$ cat src/rtl/video_timing_gen.sv
// Raster timing generator: pixel coordinates, display enable, syncs,
// line/frame markers and a free-running completed-frame counter.
// Counters and outputs advance only on cycles where i_pix_en is high.
module video_timing_gen #(
    parameter int unsigned H_RES  = 640,
    parameter int unsigned H_FP   = 16,
    parameter int unsigned H_SYNC = 96,
    parameter int unsigned H_BP   = 48,
    parameter int unsigned V_RES  = 480,
    parameter int unsigned V_FP   = 10,
    parameter int unsigned V_SYNC = 2,
    parameter int unsigned V_BP   = 33,
    parameter bit          H_POL  = 1'b0,
    parameter bit          V_POL  = 1'b0
) (
    input  logic        i_clk,
    input  logic        i_rst,
    input  logic        i_pix_en,
    output logic [15:0] o_x,
    output logic [15:0] o_y,
    output logic        o_de,
    output logic        o_h_sync,
    output logic        o_v_sync,
    output logic        o_line_start,
    output logic        o_frame_start,
    output logic [15:0] o_frame_cnt
);

    localparam int unsigned CW       = 16;
    localparam int unsigned H_TOTAL  = H_RES + H_FP + H_SYNC + H_BP;
    localparam int unsigned V_TOTAL  = V_RES + V_FP + V_SYNC + V_BP;
    localparam int unsigned HS_START = H_RES + H_FP;
    localparam int unsigned HS_END   = HS_START + H_SYNC;
    localparam int unsigned VS_START = V_RES + V_FP;
    localparam int unsigned VS_END   = VS_START + V_SYNC;

    // Totals must fit the 16-bit position counters.
    if (H_TOTAL > 65536 || V_TOTAL > 65536) begin : g_cfg_check
        $error("video_timing_gen: H_TOTAL/V_TOTAL exceed 65536");
    end

    logic [CW-1:0] cx_q, cx_d;
    logic [CW-1:0] cy_q, cy_d;
    logic [CW-1:0] x_q, x_d;
    logic [CW-1:0] y_q, y_d;
    logic          de_q, de_d;
    logic          hs_q, hs_d;
    logic          vs_q, vs_d;
    logic          ls_q, ls_d;
    logic          fs_q, fs_d;
    logic [CW-1:0] fcnt_q, fcnt_d;

    logic h_last_c;
    logic v_last_c;
    logic de_c;
    logic hs_act_c;
    logic vs_act_c;

    // Decode of the slot currently held in the position counters.
    always_comb begin
        h_last_c = (cx_q == CW'(H_TOTAL - 1));
        v_last_c = (cy_q == CW'(V_TOTAL - 1));
        de_c     = (32'(cx_q) < H_RES) && (32'(cy_q) < V_RES);
        hs_act_c = (32'(cx_q) >= HS_START) && (32'(cx_q) < HS_END);
        vs_act_c = (32'(cy_q) >= VS_START) && (32'(cy_q) < VS_END);
    end

    // Next state: present the current slot and step the raster on enabled cycles.
    always_comb begin
        cx_d   = cx_q;
        cy_d   = cy_q;
        x_d    = x_q;
        y_d    = y_q;
        de_d   = de_q;
        hs_d   = hs_q;
        vs_d   = vs_q;
        ls_d   = 1'b0;
        fs_d   = 1'b0;
        fcnt_d = fcnt_q;
        if (i_pix_en) begin
            x_d  = cx_q;
            y_d  = cy_q;
            de_d = de_c;
            hs_d = hs_act_c ? H_POL : ~H_POL;
            vs_d = vs_act_c ? V_POL : ~V_POL;
            ls_d = (cx_q == '0);
            fs_d = (cx_q == '0) && (cy_q == '0);
            if (h_last_c) begin
                cx_d = '0;
                if (v_last_c) begin
                    cy_d   = '0;
                    fcnt_d = fcnt_q + CW'(1);
                end else begin
                    cy_d = cy_q + CW'(1);
                end
            end else begin
                cx_d = cx_q + CW'(1);
            end
        end
    end

    // State and output registers with synchronous reset.
    always_ff @(posedge i_clk) begin
        if (i_rst) begin
            cx_q   <= '0;
            cy_q   <= '0;
            x_q    <= '0;
            y_q    <= '0;
            de_q   <= 1'b0;
            hs_q   <= ~H_POL;
            vs_q   <= ~V_POL;
            ls_q   <= 1'b0;
            fs_q   <= 1'b0;
            fcnt_q <= '0;
        end else begin
            cx_q   <= cx_d;
            cy_q   <= cy_d;
            x_q    <= x_d;
            y_q    <= y_d;
            de_q   <= de_d;
            hs_q   <= hs_d;
            vs_q   <= vs_d;
            ls_q   <= ls_d;
            fs_q   <= fs_d;
            fcnt_q <= fcnt_d;
        end
    end

    assign o_x           = x_q;
    assign o_y           = y_q;
    assign o_de          = de_q;
    assign o_h_sync      = hs_q;
    assign o_v_sync      = vs_q;
    assign o_line_start  = ls_q;
    assign o_frame_start = fs_q;
    assign o_frame_cnt   = fcnt_q;

endmodule

$ cat config.mk
export PLATFORM = asap7
export DESIGN_NAME = video_timing_gen
export DESIGN_NICKNAME = d
export VERILOG_FILES = /design/src/rtl/video_timing_gen.sv
export SDC_FILE = /design/constraint.sdc
export NUM_CORES = 1
export LEC_CHECK = 0
export ABC_AREA = 1
export BUFFER_PORTS_ARGS = -buffer_cell BUFx4_ASAP7_75t_R
export CORE_AREA = 1 1 11.6 11.8
export CORNER = TC
export CTS_CLUSTER_SIZE = 10
export DETAILED_ROUTE_END_ITERATION = 16
export DIE_AREA = 0 0 12.6 12.8
export MAX_ROUTING_LAYER = M5
export PLACE_DENSITY_LB_ADDON = 0.3
export SLEW_MARGIN = 10
export SYNTH_ARGS = -nofsm -noshare
export SYNTH_HDL_FRONTEND = slang
export SYNTH_SLANG_ARGS = --single-unit
$ cat constraint.sdc
# times in ps, capacitances in fF
create_clock -name i_clk -period 395 [get_ports i_clk]
set_input_delay 79 -clock i_clk [delete_from_list [all_inputs] [get_ports i_clk]]
set_output_delay 79 -clock i_clk [all_outputs]
set_load 3 [all_outputs]
$ cat asap7_excerpts/config.mk
# Excerpt of asap7/config.mk
# The design's config.mk overrides what is set with ?=.
export DONT_USE_CELLS          = *x1p*_ASAP7* *xp*_ASAP7*
export DONT_USE_CELLS          += SDF* ICG*
export IO_PLACER_H             ?= M4
export IO_PLACER_V             ?= M5
export PLACE_DENSITY ?= 0.60
export MIN_ROUTING_LAYER       ?= M2
export MIN_CLK_ROUTING_LAYER   ?= M4
export MAX_ROUTING_LAYER       ?= M7
$ cat asap7_excerpts/tech.lef
# Excerpt of asap7/lef/asap7_tech_1x_201209.lef
LAYER M2
  TYPE ROUTING ;
  DIRECTION HORIZONTAL ;
  WIDTH 0.018 ;
  PITCH 0.045 0.036 ;
END M2
LAYER M3
  TYPE ROUTING ;
  DIRECTION VERTICAL ;
  PITCH 0.036 ;
  WIDTH 0.018 ;
END M3
LAYER M4
  TYPE ROUTING ;
  DIRECTION HORIZONTAL ;
  PITCH 0.048 ;
  WIDTH 0.024 ;
END M4
LAYER M5
  TYPE ROUTING ;
  DIRECTION VERTICAL ;
  PITCH 0.048 ;
  WIDTH 0.024 ;
END M5
LAYER M6
  TYPE ROUTING ;
  DIRECTION HORIZONTAL ;
  PITCH 0.064 ;
  WIDTH 0.032 ;
END M6
LAYER M7
  TYPE ROUTING ;
  DIRECTION VERTICAL ;
  PITCH 0.064 ;
  WIDTH 0.032 ;
  TYPE ROUTING ;
  DIRECTION VERTICAL ;
END M7
# Excerpt of asap7/lef/asap7sc7p5t_28_R_1x_220121a.lef
SITE asap7sc7p5t
  CLASS CORE ;
  SIZE 0.054 BY 0.270 ;
END asap7sc7p5t
$ cat asap7_excerpts/setRC.tcl
# Excerpt of asap7/setRC.tcl
# kohm/um and fF/um, for estimates until the routed wires are extracted.
set_layer_rc -layer M2 -resistance 4.62311E-02 -capacitance 1.84542E-01
set_layer_rc -layer M3 -resistance 3.63251E-02 -capacitance 1.53955E-01
set_layer_rc -layer M4 -resistance 2.03083E-02 -capacitance 1.89434E-01
set_layer_rc -layer M5 -resistance 1.93005E-02 -capacitance 1.71593E-01
set_layer_rc -layer M6 -resistance 1.18619E-02 -capacitance 1.76146E-01
set_layer_rc -layer M7 -resistance 1.25311E-02 -capacitance 1.47030E-01
set_wire_rc -signal -resistance 3.23151E-02 -capacitance 1.73323E-01
set_wire_rc -clock -resistance 5.13971E-02 -capacitance 1.44549E-01
$ cat asap7_excerpts/cells.lib
/* Parts of the Liberty data used for synthesis and timing (excerpt, values as in the source).
   Cells: for some kinds of gate, the type with the most instances after synthesis of the first run.
   Some cells of the worst setup path after layout of the first run are included. Delay tables are
   given for some arcs of that path, cut to the rows and columns near its slews and loads. Of an
   arc's conditions, only those that set its delay on the path are kept. Further tables are
   examples, with their first few index points only. All files have the units and conditions of the
   first. Other cells, attributes and tables are omitted. */
/* asap7/lib/NLDM/asap7sc7p5t_INVBUF_RVT_TT_nldm_220122.lib.gz */
library (asap7sc7p5t_INVBUF_RVT_TT_nldm_211120) {
  delay_model : table_lookup;
  capacitive_load_unit (1,ff);
  leakage_power_unit : "1pW";
  time_unit : "1ps";
  voltage_unit : "1V";
  nom_temperature : 25;
  nom_voltage : 0.7;
  operating_conditions (PVT_0P7V_25C) {
    process : 1;
    temperature : 25;
    voltage : 0.7;
  }
  cell (INVx1_ASAP7_75t_R) {
    area : 0.04374;
    leakage_power () {
      value : 51.1588;
    }
    pin (Y) {
      direction : output;
      function : "!A";
    }
    pin (A) {
      direction : input;
      capacitance : 0.619928;
      rise_capacitance : 0.619928;
      fall_capacitance : 0.619647;
    }
  }
}
/* asap7/lib/NLDM/asap7sc7p5t_OA_RVT_TT_nldm_211120.lib.gz */
library (asap7sc7p5t_OA_RVT_TT_nldm_211120) {
  lu_table_template (delay_template_7x7_x1) {
    variable_1 : input_net_transition;
    variable_2 : total_output_net_capacitance;
  }
  cell (OAI21x1_ASAP7_75t_R) {
    area : 0.11664;
    pin (Y) {
      direction : output;
      function : "(!A1 * !A2) + (!B)";
      timing () {
        related_pin : "B";
        timing_sense : negative_unate;
        timing_type : combinational;
        when : "(!A1 * A2)";
        cell_fall (delay_template_7x7_x1) {
          index_1 ("40, 80");
          index_2 ("0.72, 1.44, 2.88");
          values ( \
            "15.9785, 19.4435, 25.0625", \
            "20.6534, 25.3402, 32.9824" \
          );
        }
      }
    }
    pin (A1) {
      direction : input;
      capacitance : 1.1124;
      rise_capacitance : 1.1124;
      fall_capacitance : 1.09705;
    }
    pin (A2) {
      direction : input;
      capacitance : 0.952497;
      rise_capacitance : 0.952497;
      fall_capacitance : 0.952422;
    }
    pin (B) {
      direction : input;
      capacitance : 1.25069;
      rise_capacitance : 1.24855;
      fall_capacitance : 1.25069;
    }
  }
}
/* asap7/lib/NLDM/asap7sc7p5t_SEQ_RVT_TT_nldm_220123.lib */
library (asap7sc7p5t_SEQ_RVT_TT_nldm_220123) {
  lu_table_template (delay_template_7x7) {
    variable_1 : input_net_transition;
    variable_2 : total_output_net_capacitance;
  }
  power_lut_template (passive_power_template_7x1) {
    variable_1 : input_transition_time;
  }
  cell (DFFHQNx1_ASAP7_75t_R) {
    area : 0.2916;
    leakage_power () {
      value : 229.737;
    }
    pin (QN) {
      direction : output;
      function : "IQN";
      timing () {
        related_pin : "CLK";
        timing_sense : non_unate;
        timing_type : rising_edge;
        cell_rise (delay_template_7x7) {
          index_1 ("40, 80");
          index_2 ("2.88, 5.76, 11.52");
          values ( \
            "70.0953, 83.3979, 107.046", \
            "77.5282, 90.8352, 114.478" \
          );
        }
      }
    }
    pin (CLK) {
      direction : input;
      capacitance : 0.474736;
      rise_capacitance : 0.474467;
      fall_capacitance : 0.474736;
      internal_power () {
        when : "(!D * !QN)";
        fall_power (passive_power_template_7x1) {
          index_1 ("5, 10");
          values ( \
            "0.573837, 0.570405" \
          );
        }
      }
    }
    pin (D) {
      direction : input;
      capacitance : 0.558822;
      rise_capacitance : 0.558822;
      fall_capacitance : 0.555706;
    }
    ff (IQN,IQNN) {
      clocked_on : "CLK";
      next_state : "!D";
    }
  }
}
/* asap7/lib/NLDM/asap7sc7p5t_SIMPLE_RVT_TT_nldm_211120.lib.gz */
library (asap7sc7p5t_SIMPLE_RVT_TT_nldm_211120) {
  lu_table_template (delay_template_7x7_x1) {
    variable_1 : input_net_transition;
    variable_2 : total_output_net_capacitance;
  }
  power_lut_template (power_template_7x7_x1) {
    variable_1 : input_transition_time;
    variable_2 : total_output_net_capacitance;
  }
  cell (NAND3x2_ASAP7_75t_R) {
    area : 0.2916;
    pin (Y) {
      direction : output;
      function : "(!A) + (!B) + (!C)";
      timing () {
        related_pin : "A";
        timing_sense : negative_unate;
        timing_type : combinational;
        cell_rise (delay_template_7x7_x1) {
          index_1 ("40, 80, 160");
          index_2 ("1.44, 2.88, 5.76, 11.52");
          values ( \
            "19.9792, 24.3837, 31.6093, 43.3951", \
            "27.0679, 33.1407, 42.8769, 57.9245", \
            "37.7032, 45.8685, 59.0778, 79.4407" \
          );
        }
      }
    }
    pin (A) {
      direction : input;
      capacitance : 2.64384;
      rise_capacitance : 2.63564;
      fall_capacitance : 2.64384;
    }
    pin (B) {
      direction : input;
      capacitance : 2.58437;
      rise_capacitance : 2.58437;
      fall_capacitance : 2.48256;
    }
    pin (C) {
      direction : input;
      capacitance : 2.38467;
      rise_capacitance : 2.38467;
      fall_capacitance : 2.26772;
    }
  }
  cell (NOR2x1_ASAP7_75t_R) {
    area : 0.08748;
    leakage_power () {
      value : 82.0628;
    }
    pin (Y) {
      direction : output;
      function : "(!A * !B)";
      timing () {
        related_pin : "B";
        timing_sense : negative_unate;
        timing_type : combinational;
        cell_rise (delay_template_7x7_x1) {
          index_1 ("20, 40, 80, 160, 320");
          index_2 ("0.72, 1.44, 2.88, 5.76, 11.52");
          values ( \
            "12.2779, 15.8252, 21.623, 32.8967, 55.2697", \
            "15.6756, 20.4139, 27.8606, 39.4473, 61.8779", \
            "19.9003, 26.358, 36.3008, 51.8688, 75.5422", \
            "25.2662, 33.8815, 47.4124, 68.0857, 99.8104", \
            "31.9081, 43.0836, 61.2083, 89.1961, 132.093" \
          );
        }
      }
      internal_power () {
        related_pin : "B";
        rise_power (power_template_7x7_x1) {
          index_1 ("5, 10, 20");
          index_2 ("0.72, 1.44, 2.88");
          values ( \
            "0.228081, 0.232551, 0.235763", \
            "0.22085, 0.227728, 0.229636", \
            "0.215885, 0.21955, 0.223622" \
          );
        }
      }
    }
    pin (A) {
      direction : input;
      capacitance : 1.00136;
      rise_capacitance : 0.963743;
      fall_capacitance : 1.00136;
    }
    pin (B) {
      direction : input;
      capacitance : 1.01718;
      rise_capacitance : 1.01718;
      fall_capacitance : 1.01471;
    }
  }
}
; Use of the excerpt's cells after synthesis of the first run
[synth_cell_usage]
columns = cell_type, count, area_um2
row1 = INVx1, 98, 4.287
row2 = DFFHQNx1, 85, 24.786
row3 = NOR2x1, 60, 5.249
row4 = OAI21x1, 15, 1.750
row5 = NAND3x2, 1, 0.292
row6 = types not in the excerpt (24), 278, 28.562
row7 = all cells, 537, 64.925

; Worst setup path after layout of the first run, arc by arc
; With extracted wires. A load is pins plus wire; the timer also models wire resistance, so a delay can differ from the table's value at that load.
[layout_launch]
path_type = flip-flop to flip-flop
launch_clk_at_ps = 67.6
[layout_path_arcs]
columns = cell_type, pins, edge_in_out, input_wire_delay_ps, input_slew_ps, fanout, load_fF, arc_delay_ps
row1 = DFFHQNx1, CLK -> QN, rise -> rise, 0.0, 42.4, 5, 5.87, 84.1
row2 = NOR2x2, A -> Y, rise -> fall, 0.6, 63.3, 6, 6.80, 35.5
row3 = NAND3x2, A -> Y, fall -> rise, 0.8, 40.1, 3, 5.09, 29.7
row4 = NOR2x2, B -> Y, rise -> fall, 0.3, 41.5, 3, 3.21, 20.7
row5 = NAND2x2, A -> Y, fall -> rise, 0.2, 21.7, 9, 11.63, 35.7
row6 = NOR2x2, B -> Y, rise -> fall, 2.7, 62.0, 22, 19.95, 54.4
row7 = NOR2x1, B -> Y, fall -> rise, 0.7, 86.4, 4, 3.88, 42.6
row8 = OAI21x1, B -> Y, rise -> fall, 0.2, 55.9, 1, 1.30, 21.0
row9 = NOR2x1, B -> Y, fall -> rise, 0.2, 23.1, 1, 0.86, 13.5
[layout_path_end]
arrival_ps = 410.6
t_required_ps = 447.6
path_slack_ps = 37.0

==> flow_summary_export.csv, run 1 <==
group,metric,value,unit
place,io_buffers,55,
place,placed_area,71.3,sq um
power_and_ir_drop,ir_worst_vdd,3.03,mV
sta,rsz0062_at_grt,"false",
worst_setup_path,cp-start-kind,"register",
sta,min_period,358,ps
sta,tightest_slew,146,ps
cells_and_area,fin_nets,587,
global_routing,grt_max_degree,45,
sta,hold_violations,0,
clocking,hold_buffers,0,
floorplanning,die_x,12.6,um
cells_and_area,syn_to_final_growth,12.6,%
drt,drt_wl_total,1180,um
cells_and_area,diodes,0,
global_routing,grt_usage,11.8,%
synthesis,yosysTopAreaCellShare,38.2,%
drt,drt_iter0_drc,87,
worst_setup_path,path_class,"register to register",
sta,fin_tns_setup,0,ps
clocking,cts_resized,0,
floorplanning,ios,56,
worst_hold_path,holdCritPathClass,"input pin to register",
sta,setup_slack,37.0,ps
sta,slew_headroom,54.3,%
power_and_ir_drop,switchingPower,0.113,mW
place,place_ws,44.3,ps
sta,drv_slew,0,
global_routing,grt.overflow.total,0,
floorplanning,start_util,58.6,%
floorplanning,rows,39,
clocking,clk_pin_slew,42,ps
cells_and_area,fin_area,73.1,sq um
worst_setup_path,r2r_setup_slack,37,ps
cells_and_area,final_cell_mix,"98 x INVx1, 85 x DFFHQNx1, 60 x NOR2x1",
synthesis,synthCells,537,
synthesis,ys_seq_area_share,38.2,%
sta,max_freq,2790,MHz
drt,dr.pass1.iters,2,
synthesis,yosys-top-cells-area,"DFFHQNx1 38%, OA21x2 8.8%, NOR2x1 8.1%",
clocking,cts-root-buf,"BUFx2",
worst_setup_path,arrival,411,ps
clocking,cts_buffers,9,
worst_setup_path,critPathMaxFanout,22,
drt,vias_per_cell,6.67,
synthesis,synth-async-reset-ratio,0,%
worst_setup_path,critPathRequiredTime,448,ps
synthesis,postSynthAreaPerCell,0.121,sq um
floorplanning,die_area,161,sq um
global_routing,grt_pass1_vias,4052,
clocking,clk_latency,68,ps
synthesis,synth_warnings,1,
clocking,cts_tree,"built",
sta,finalSetupViolations,0,
drt,drc,0,
power_and_ir_drop,netSwitchingFraction,24.0,%
worst_setup_path,end_kind,"register",
synthesis,synth_fp_nets,540,
clocking,postCtsSetupRepairBufs,0,
drt,ant_nets,0,
synthesis,synth_seq_cells,85,
drt,wl_per_cell,1.76,um
drt,vias,4448,
power_and_ir_drop,intPower,0.359,mW
clocking,htreeDepth,3,
power_and_ir_drop,pwr-share-seq,55.2,%
global_routing,grt_pass1_wl,1930,um
synthesis,synth.distinct_cells,29,
job,drv_cap,0,
power_and_ir_drop,pwr-share-comb,9.8,%
floorplanning,die_h,12.8,um
sta,whs,56.4,ps
sta,fin_skew,7.53,ps
clocking,clk_path_buf_depth,2,
clocking,numClockSinks,85,
cells_and_area,drive_gt1_share,27.2,%
status,status,"complete, no violations",
synthesis,synth_flop_cell,"DFFHQNx1",
sta,fin_crit_sh,90.6,%
power_and_ir_drop,powerDensity,6460,nW/um^2
synthesis,yosysTopAreaCell,"DFFHQNx1",
cells_and_area,layout_commonest_cell,"INVx1",
synthesis,syn_area,64.9,sq um
power_and_ir_drop,clkPwrFrac,35.0,%
power_and_ir_drop,p_leak,66.3,nW
floorplanning,coreArea,111,sq um
place,hpwl,872,um
place,place.gp.congestion,0.662,
-- power by group through the flow --
stage	clock (mW)	combinational [mW]	sequential, mW
detailed placement	0	0.0464	0.272
global route	0.174	0.0484	0.261
finish	0.165	0.0463	0.261
floorplan	0	0.0349	0.272
global placement	0	0.0461	0.272
CTS	0.166	0.0466	0.261
-- cell type report --
cell class | count | area (sq um)
Fill cell | 598 | 37.8
Multi-Input combinational cell | 329 | 33.8
Sequential cell | 85 | 24.8
Timing Repair Buffer | 59 | 5.96
Inverter | 100 | 4.40
Tap cell | 78 | 2.27
Clock buffer | 15 | 1.76
Clock inverter | 1 | 0.0729
-- cell families (layout without fill, tap and decap cells) --
group / after synthesis / in the layout / synth area share [%]
AND/OR/NAND/NOR: 195 / 195 / 29.5
flip-flops: 85 / 85 / 38.2
buffers and inverters: 123 / 175 / 9.70
XOR/XNOR: 2 / 2 / 0.494
AO/OA/AOI/OAI: 132 / 132 / 22.1
-- per-layer routing --
metal | track usage (%) | vias up | routed length, um
M6 | - | 0 | 0
M4 | 2.19 | 39 | 88
M7 | - | - | 0
M2 | 22.7 | 2373 | 512
M1 | - | 1799 | -
M5 | 2.17 | 0 | 24
M3 | 17.3 | 237 | 550
-- stage by stage --
stage               cells  util (%)  power (mW)
global placement      651      64.3       0.318
detailed placement    651      64.3       0.319
global route          667      65.9       0.483
floorplan             537         -       0.307
finish                667      65.9       0.472
CTS                   667      65.9       0.473
-- synthesized netlist by cell type (11+ instances only) --
| library cell | count |
|---|---|
| BUFx2 | 16 |
| OA21x2 | 56 |
| AND2x2 | 13 |
| NAND3x1 | 11 |
| DFFHQNx1 | 85 |
| INVx1 | 98 |
| AND3x1 | 28 |
| NAND2x1 | 52 |
| OAI21x1 | 15 |
| NOR2x1 | 60 |
| AOI21x1 | 33 |
| AO21x1 | 20 |
-- sequential cells by signal (all words and copies together), names as in the netlist, 16 cells and up --
register     cells
o_frame_cnt     16
cx_q            16
cy_q            16
o_y             16
o_x             16
-- final timing paths --
| kind | startpoint | endpoint | cells after the start |
|---|---|---|---|
| worst min-delay path | i_pix_en | o_y[7] | 3 |
| worst min register to register | cy_q[7] | cy_q[7] | 1 |
| worst max register to register | cx_q[0] | cy_q[2] | 8 |
| worst max-delay path | cx_q[0] | cy_q[2] | 8 |
-- critical path, stage by stage (launching register included) --
cell and delay [ps]:
DFFHQNx1 84, NOR2x2 36, NAND3x2 30, NOR2x2 21, NAND2x2 36, NOR2x2 54, NOR2x1 43, OAI21x1 21
NOR2x1 13
Note: power is estimated with default switching activity, not from simulation.
==> inputs of run 2 (changes only) <==
--- a/config.mk
+++ b/config.mk
@@ -7,11 +7,11 @@
 export LEC_CHECK = 0
 export ABC_AREA = 1
 export BUFFER_PORTS_ARGS = -buffer_cell BUFx4_ASAP7_75t_R
-export CORE_AREA = 1 1 11.6 11.8
+export CORE_AREA = 1 1 11.2 12.4
 export CORNER = TC
 export CTS_CLUSTER_SIZE = 10
 export DETAILED_ROUTE_END_ITERATION = 16
-export DIE_AREA = 0 0 12.6 12.8
+export DIE_AREA = 0 0 12.2 13.4
 export MAX_ROUTING_LAYER = M5
 export PLACE_DENSITY_LB_ADDON = 0.3
 export SLEW_MARGIN = 10
==> run 2 against run 1 <==
  * Design area rose by 0.18%
  * Combinational power hardly changed
  * Via count shrank 1.1%
  * Setup slack better by 9.7 ps
  * Register-to-register slack improved by 9.7 ps
  * Sequential share of layout area decreased by 0.061 points
  * Global-route usage decreased by 0.15 points
  * Power is 0.78% higher
  * Clock power hardly changed
  * Sequential power barely moved
  * Die area rose by 1.4%
==> flow_summary_export.csv, run 2 (synthesized netlist as in run 1, its figures left out) <==
group,metric,value,unit
status,status,"complete, no violations",
job,drv_cap,0,
power_and_ir_drop,switchingPower,0.114,mW
worst_setup_path,reg2reg_depth,7,
worst_setup_path,crit_path_end,"cy_q[3]",
worst_setup_path,path_class,"register to register",
worst_hold_path,holdCritPathClass,"input pin to register",
drt,vias,4398,
power_and_ir_drop,clkPwrFrac,35.3,%
clocking,postCtsSetupRepairBufs,0,
worst_setup_path,cpPeakStageDelay,79,ps
floorplanning,start_util,57.8,%
floorplanning,coreArea,112,sq um
drt,ant_nets,0,
power_and_ir_drop,p_leak,66.4,nW
cells_and_area,fin_area,73.2,sq um
worst_setup_path,path_cells,"NOR2x2 -> NAND3x2 -> NOR2x2 -> NAND2x2 -> NOR2x2 -> NOR2x1 -> AND3x1",
sta,hold_violations,0,
sta,slew_headroom,59.2,%
cells_and_area,final_cell_mix,"98 x INVx1, 85 x DFFHQNx1, 64 x BUFx4",
cells_and_area,drive_gt1_share,27.0,%
global_routing,grt.overflow.total,0,
cells_and_area,multiInputGateArea,33.8,sq um
clocking,htreeDepth,3,
sta,min_period,348,ps
floorplanning,die_h,13.4,um
clocking,clk_pin_slew,25,ps
clocking,hold_buffers,0,
place,place_ws,34.0,ps
clocking,numClockSinks,85,
global_routing,m2_usage,17.7,%
worst_setup_path,critPathMaxFanout,22,
worst_setup_path,cp-start-kind,"register",
worst_setup_path,r2r_end,"cy_q[3]",
cells_and_area,regArea,24.8,sq um
worst_setup_path,cpMostUsedCell,"NOR2x2",
worst_setup_path,end_kind,"register",
sta,rsz0062_at_grt,"false",
drt,dr.pass1.iters,4,
floorplanning,die_x,12.2,um
drt,wl_per_cell,1.72,um
worst_setup_path,r2r_setup_slack,47,ps
clocking,cts_resized,0,
place,place.gp.congestion,0.605,
worst_setup_path,arrival,401,ps
power_and_ir_drop,pwr-share-seq,54.9,%
worst_setup_path,slowest_stage,"DFFHQNx1",
sta,setup_slack,46.7,ps
global_routing,use_m4,2.47,%
place,placed_cells,655,
sta,fin_skew,4.48,ps
drt,drc,0,
sta,max_freq,2870,MHz
power_and_ir_drop,intPower,0.362,mW
drt,vias_per_cell,6.56,
sta,finalSetupViolations,0,
floorplanning,ios,56,
clocking,clk_latency,65,ps
global_routing,grt_use_m3,20.2,%
global_routing,grt_max_degree,45,
power_and_ir_drop,pwr-share-comb,9.7,%
worst_setup_path,critPathRequiredTime,447,ps
worst_setup_path,timing.rr.start,"cx_q[0]",
global_routing,grt-busiest-layer,"M3",
global_routing,grt_usage,11.7,%
clocking,cts_tree,"built",
place,hpwl,867,um
place,io_buffers,55,
power_and_ir_drop,powerDensity,6500,nW/um^2
clocking,clk_path_buf_depth,2,
sta,fin_tns_setup,0,ps
cells_and_area,syn_to_final_growth,12.8,%
cells_and_area,fillCellCount,613,
clocking,cts-root-buf,"BUFx4",
floorplanning,die_area,163,sq um
cells_and_area,diodes,0,
global_routing,grt_pass1_vias,4285,
worst_setup_path,critPathLaunch,"cx_q[0]",
floorplanning,rows,41,
power_and_ir_drop,netSwitchingFraction,23.8,%
cells_and_area,fin_nets,587,
cells_and_area,finalNonFillerCells,670,
drt,drt_iter0_drc,78,
place,placed_area,71.4,sq um
global_routing,grt_pass1_wl,1940,um
power_and_ir_drop,ir_worst_vdd,3.72,mV
clocking,cts_buffers,9,
drt,drt_wl_total,1150,um
sta,drv_slew,0,
sta,fin_crit_sh,88.2,%
cells_and_area,layout_commonest_cell,"INVx1",
sta,tightest_slew,130,ps
## run 2: how the worst min path moves through the flow
stage          endpoint      from  cells after the start
2_1_floorplan   cy_q[7]   cy_q[7]                      1
3_3_place_gp    cy_q[7]   cy_q[7]                      1
3_5_place_dp    cy_q[7]   cy_q[7]                      1
4_1_cts        cx_q[15]  i_pix_en                      3
5_1_grt        cx_q[15]  i_pix_en                      3
6_report       cx_q[15]  i_pix_en                      3
## run 2: layer usage
layer / wire length (um) / vias up
M7: 0 / -
M6: 0 / 0
M5: 35 / 0
M4: 64 / 50
M3: 624 / 177
M2: 426 / 2373
M1: - / 1798
## run 2: cell type report
class	count	area share [%]
flip-flops and latches	85	33.8
clock buffers	13	2.33
well taps	82	3.26
inverters	100	6.01
multi-input cells	329	46.2
clock inverters	2	0.199
repair buffers	59	8.14
## run 2: critical path: cells and delay by family, from the launching register on
family,cells,cell delay (ps)
AND/OR/NAND/NOR,7,252
flip-flops,1,79
## run 2: metrics by stage
step	power, mW	hold slack, ps	util, %
6_report	0.476	57.0	65.2
5_1_grt	0.488	53.4	65.2
4_1_cts	0.478	53.4	65.2
3_5_place_dp	0.319	63.5	63.5
3_3_place_gp	0.318	62.1	63.5
2_1_floorplan	0.307	58.3	-
## run 2: power by group through the flow
stage / Clock (mW) / Combinational [mW] / Sequential (mW)
after floorplan: 0 / 0.0349 / 0.272
after global placement: 0 / 0.0463 / 0.272
after detailed placement: 0 / 0.0465 / 0.272
after CTS: 0.170 / 0.0467 / 0.261
after global routing: 0.178 / 0.0486 / 0.262
final: 0.168 / 0.0464 / 0.261
==> inputs of run 3 (changes only) <==
--- a/config.mk
+++ b/config.mk
@@ -5,13 +5,12 @@
 export SDC_FILE = /design/constraint.sdc
 export NUM_CORES = 1
 export LEC_CHECK = 0
-export ABC_AREA = 1
 export BUFFER_PORTS_ARGS = -buffer_cell BUFx4_ASAP7_75t_R
-export CORE_AREA = 1 1 11.2 12.4
+export CORE_AREA = 1 1 10.7 11.8
 export CORNER = TC
 export CTS_CLUSTER_SIZE = 10
 export DETAILED_ROUTE_END_ITERATION = 16
-export DIE_AREA = 0 0 12.2 13.4
+export DIE_AREA = 0 0 11.7 12.8
 export MAX_ROUTING_LAYER = M5
 export PLACE_DENSITY_LB_ADDON = 0.3
 export SLEW_MARGIN = 10
==> run 3 against run 2 <==
  * Synthesized area shrank 11%
  * Sequential share of layout area grew 4.2 points
  * Utilization shrank 1.1 points
  * Sequential cell count is the same
  * Register-to-register slack gained 5 ps
  * First-iteration DRC count shrank 3.8%
  * Clock-buffer cell count shrank 3
  * Sequential power is essentially flat
  * Fmax grew 1.3%
  * Wire length shrank 10%
  * Cell count shrank 14%
  * Global-route usage shrank 0.47 points
==> flow_summary_export.csv, run 3 <==
group,metric,value,unit
worst_setup_path,critPathMaxFanout,16,
drt,vias_per_cell,7.01,
worst_setup_path,critPathTopFamily,"simple AND/OR/NAND/NOR gates",
worst_setup_path,crit_path_end,"o_frame_cnt[8]",
cells_and_area,syn_to_final_growth,12.7,%
clocking,clk_pin_slew,43,ps
synthesis,synth-async-reset-ratio,0,%
synthesis,yosysMostFrequentCell,"DFFHQNx1",
synthesis,yosysTopAreaCell,"DFFHQNx1",
worst_setup_path,path_class,"register to register",
floorplanning,start_util,56.8,%
sta,fin_tns_setup,0,ps
cells_and_area,layout_commonest_cell,"DFFHQNx1",
drt,drt_iter0_drc,75,
worst_setup_path,cpPeakStageDelay,77,ps
sta,whs,42.4,ps
cells_and_area,fin_nets,494,
worst_setup_path,r2r_setup_slack,51,ps
worst_hold_path,holdCritPathClass,"input pin to register",
place,hpwl,722,um
synthesis,synthCells,451,
cells_and_area,final_cell_mix,"85 x DFFHQNx1, 57 x INVx1, 55 x BUFx4",
clocking,cts-root-buf,"BUFx2",
floorplanning,die_x,11.7,um
worst_setup_path,arrival,398,ps
sta,max_freq,2910,MHz
clocking,numClockSinks,85,
floorplanning,die_area,150,sq um
synthesis,syn_area,57.8,sq um
floorplanning,rows,39,
sta,tightest_slew,186,ps
place,io_buffers,55,
synthesis,yosys-top-cells-area,"DFFHQNx1 43%, OA211x2 7.1%, NAND2x1 6.8%",
worst_setup_path,slowest_stage,"DFFHQNx1",
clocking,htreeDepth,3,
worst_setup_path,path_depth,6,
synthesis,postSynthAreaPerCell,0.128,sq um
clocking,cts_resized,0,
drt,drt_wl_total,1030,um
drt,wl_per_cell,1.80,um
place,place.gp.congestion,0.596,
power_and_ir_drop,powerDensity,6600,nW/um^2
synthesis,synth_seq_cells,85,
cells_and_area,drive_gt1_share,31.3,%
cells_and_area,regArea,24.8,sq um
sta,min_period,344,ps
synthesis,ys_seq_area_share,42.9,%
synthesis,synth.distinct_cells,27,
floorplanning,ios,56,
sta,finalSetupViolations,0,
worst_hold_path,worstHoldStart,"i_rst",
drt,drc,0,
global_routing,grt_usage,11.2,%
floorplanning,coreArea,102,sq um
cells_and_area,multiInputGateArea,28.0,sq um
power_and_ir_drop,intPower,0.317,mW
synthesis,synth_flop_cell,"DFFHQNx1",
power_and_ir_drop,pwr-share-seq,60.6,%
cells_and_area,fillCellCount,521,
drt,dr.pass1.iters,4,
drt,ant_nets,0,
clocking,cts_buffers,9,
clocking,postCtsSetupRepairBufs,0,
global_routing,grt_pass1_vias,3804,
synthesis,ys_top_cells_by_count,"85 x DFFHQNx1, 58 x INVx1, 45 x NAND2x1",
global_routing,grt_pass1_wl,1710,um
sta,drv_slew,0,
status,status,"complete, no violations",
global_routing,grt_max_degree,72,
worst_setup_path,path_buf_inv,1,
worst_setup_path,reg2reg_depth,6,
power_and_ir_drop,netSwitchingFraction,26.4,%
worst_setup_path,end_kind,"register",
worst_setup_path,critPathRequiredTime,449,ps
worst_setup_path,timing.rr.start,"cx_q[2]",
sta,slew_headroom,42.0,%
power_and_ir_drop,pwr-share-comb,9.3,%
worst_setup_path,cp-start-kind,"register",
job,drv_cap,0,
cells_and_area,diodes,0,
clocking,hold_buffers,0,
power_and_ir_drop,switchingPower,0.113,mW
synthesis,synth_warnings,1,
sta,rsz0062_at_grt,"false",
drt,vias,4018,
clocking,clk_path_buf_depth,2,
clocking,cts_tree,"built",
synthesis,yosysTopAreaCellShare,42.9,%
power_and_ir_drop,clkPwrFrac,30.1,%
worst_setup_path,critPathLaunch,"cx_q[2]",
worst_setup_path,r2r_end,"o_frame_cnt[8]",
power_and_ir_drop,p_leak,61.5,nW
sta,hold_violations,0,
sta,fin_skew,6.95,ps
worst_setup_path,path_cells,"OR2x2 -> OR5x1 -> BUFx3 -> NOR3x1 -> AND5x1 -> OA211x2",
global_routing,grt.overflow.total,0,
clocking,clk_latency,67,ps
power_and_ir_drop,ir_worst_vdd,2.34,mV
sta,fin_crit_sh,87.0,%
floorplanning,die_h,12.8,um
synthesis,synth_fp_nets,454,
-- run 3: how the worst min path moves through the flow --
stage                 endpoint  slack [ps]  cells past startpoint
2_1_floorplan           o_x[4]          50                      1
4_1_cts        o_frame_cnt[13]          39                      2
6_report       o_frame_cnt[13]          42                      2
3_5_place_dp            o_x[4]          56                      1
3_3_place_gp            o_x[4]          55                      1
5_1_grt        o_frame_cnt[13]          37                      2
-- run 3: area by class of cell --
class	count	share of cell area [%]
multi-input cells	275	43.0
flip-flops and latches	85	38.0
well taps	78	3.49
clock inverters	5	0.649
inverters	59	4.00
clock buffers	10	1.32
repair buffers	61	9.51
-- run 3: power groups by stage --
| stage | clock (mW) | sequential, mW | combinational, mW |
|---|---|---|---|
| final | 0.129 | 0.261 | 0.0400 |
| after global routing | 0.139 | 0.261 | 0.0419 |
| after CTS | 0.131 | 0.261 | 0.0403 |
| after detailed placement | 0 | 0.272 | 0.0401 |
| after global placement | 0 | 0.272 | 0.0399 |
| after floorplan | 0 | 0.272 | 0.0292 |
-- run 3: per-stage QoR --
stage,util [%],instances,setup slack [ps],power [mW],area [sq um]
5_1_grt,64.0,573,44.0,0.441,65.2
3_5_place_dp,62.8,558,47.4,0.312,63.9
3_3_place_gp,62.8,558,50.8,0.312,63.9
2_1_floorplan,-,451,59.4,0.301,57.8
6_report,64.0,573,51.2,0.430,65.2
4_1_cts,64.0,573,53.0,0.432,65.2
-- run 3: kinds of logic after synthesis --
| logic type | count (synthesis) | share of synthesized area (%) |
|---|---|---|
| xor gates and xnor gates | 9 | 2.50 |
| buffers and inverters | 91 | 8.70 |
| DFF | 85 | 42.9 |
| AOI/OAI and AO/OA | 71 | 14.1 |
| and+or+nand+nor | 195 | 31.8 |
-- run 3: worst reg2reg max path: cells and delay by family, from the launching register on --
family | cells | stage delay, ps
AOI/OAI and AO/OA | 1 | 27
and+or+nand+nor | 4 | 202
buffers and inverters | 1 | 27
DFF | 1 | 77
-- run 3: metal layers --
layer	track usage, %	vias to the layer above	wire length [um]
M1	-	1634	-
M2	20.5	2120	431
M3	16.8	219	509
M4	2.10	45	64
M5	2.53	0	28
M6	-	0	0
M7	-	-	0
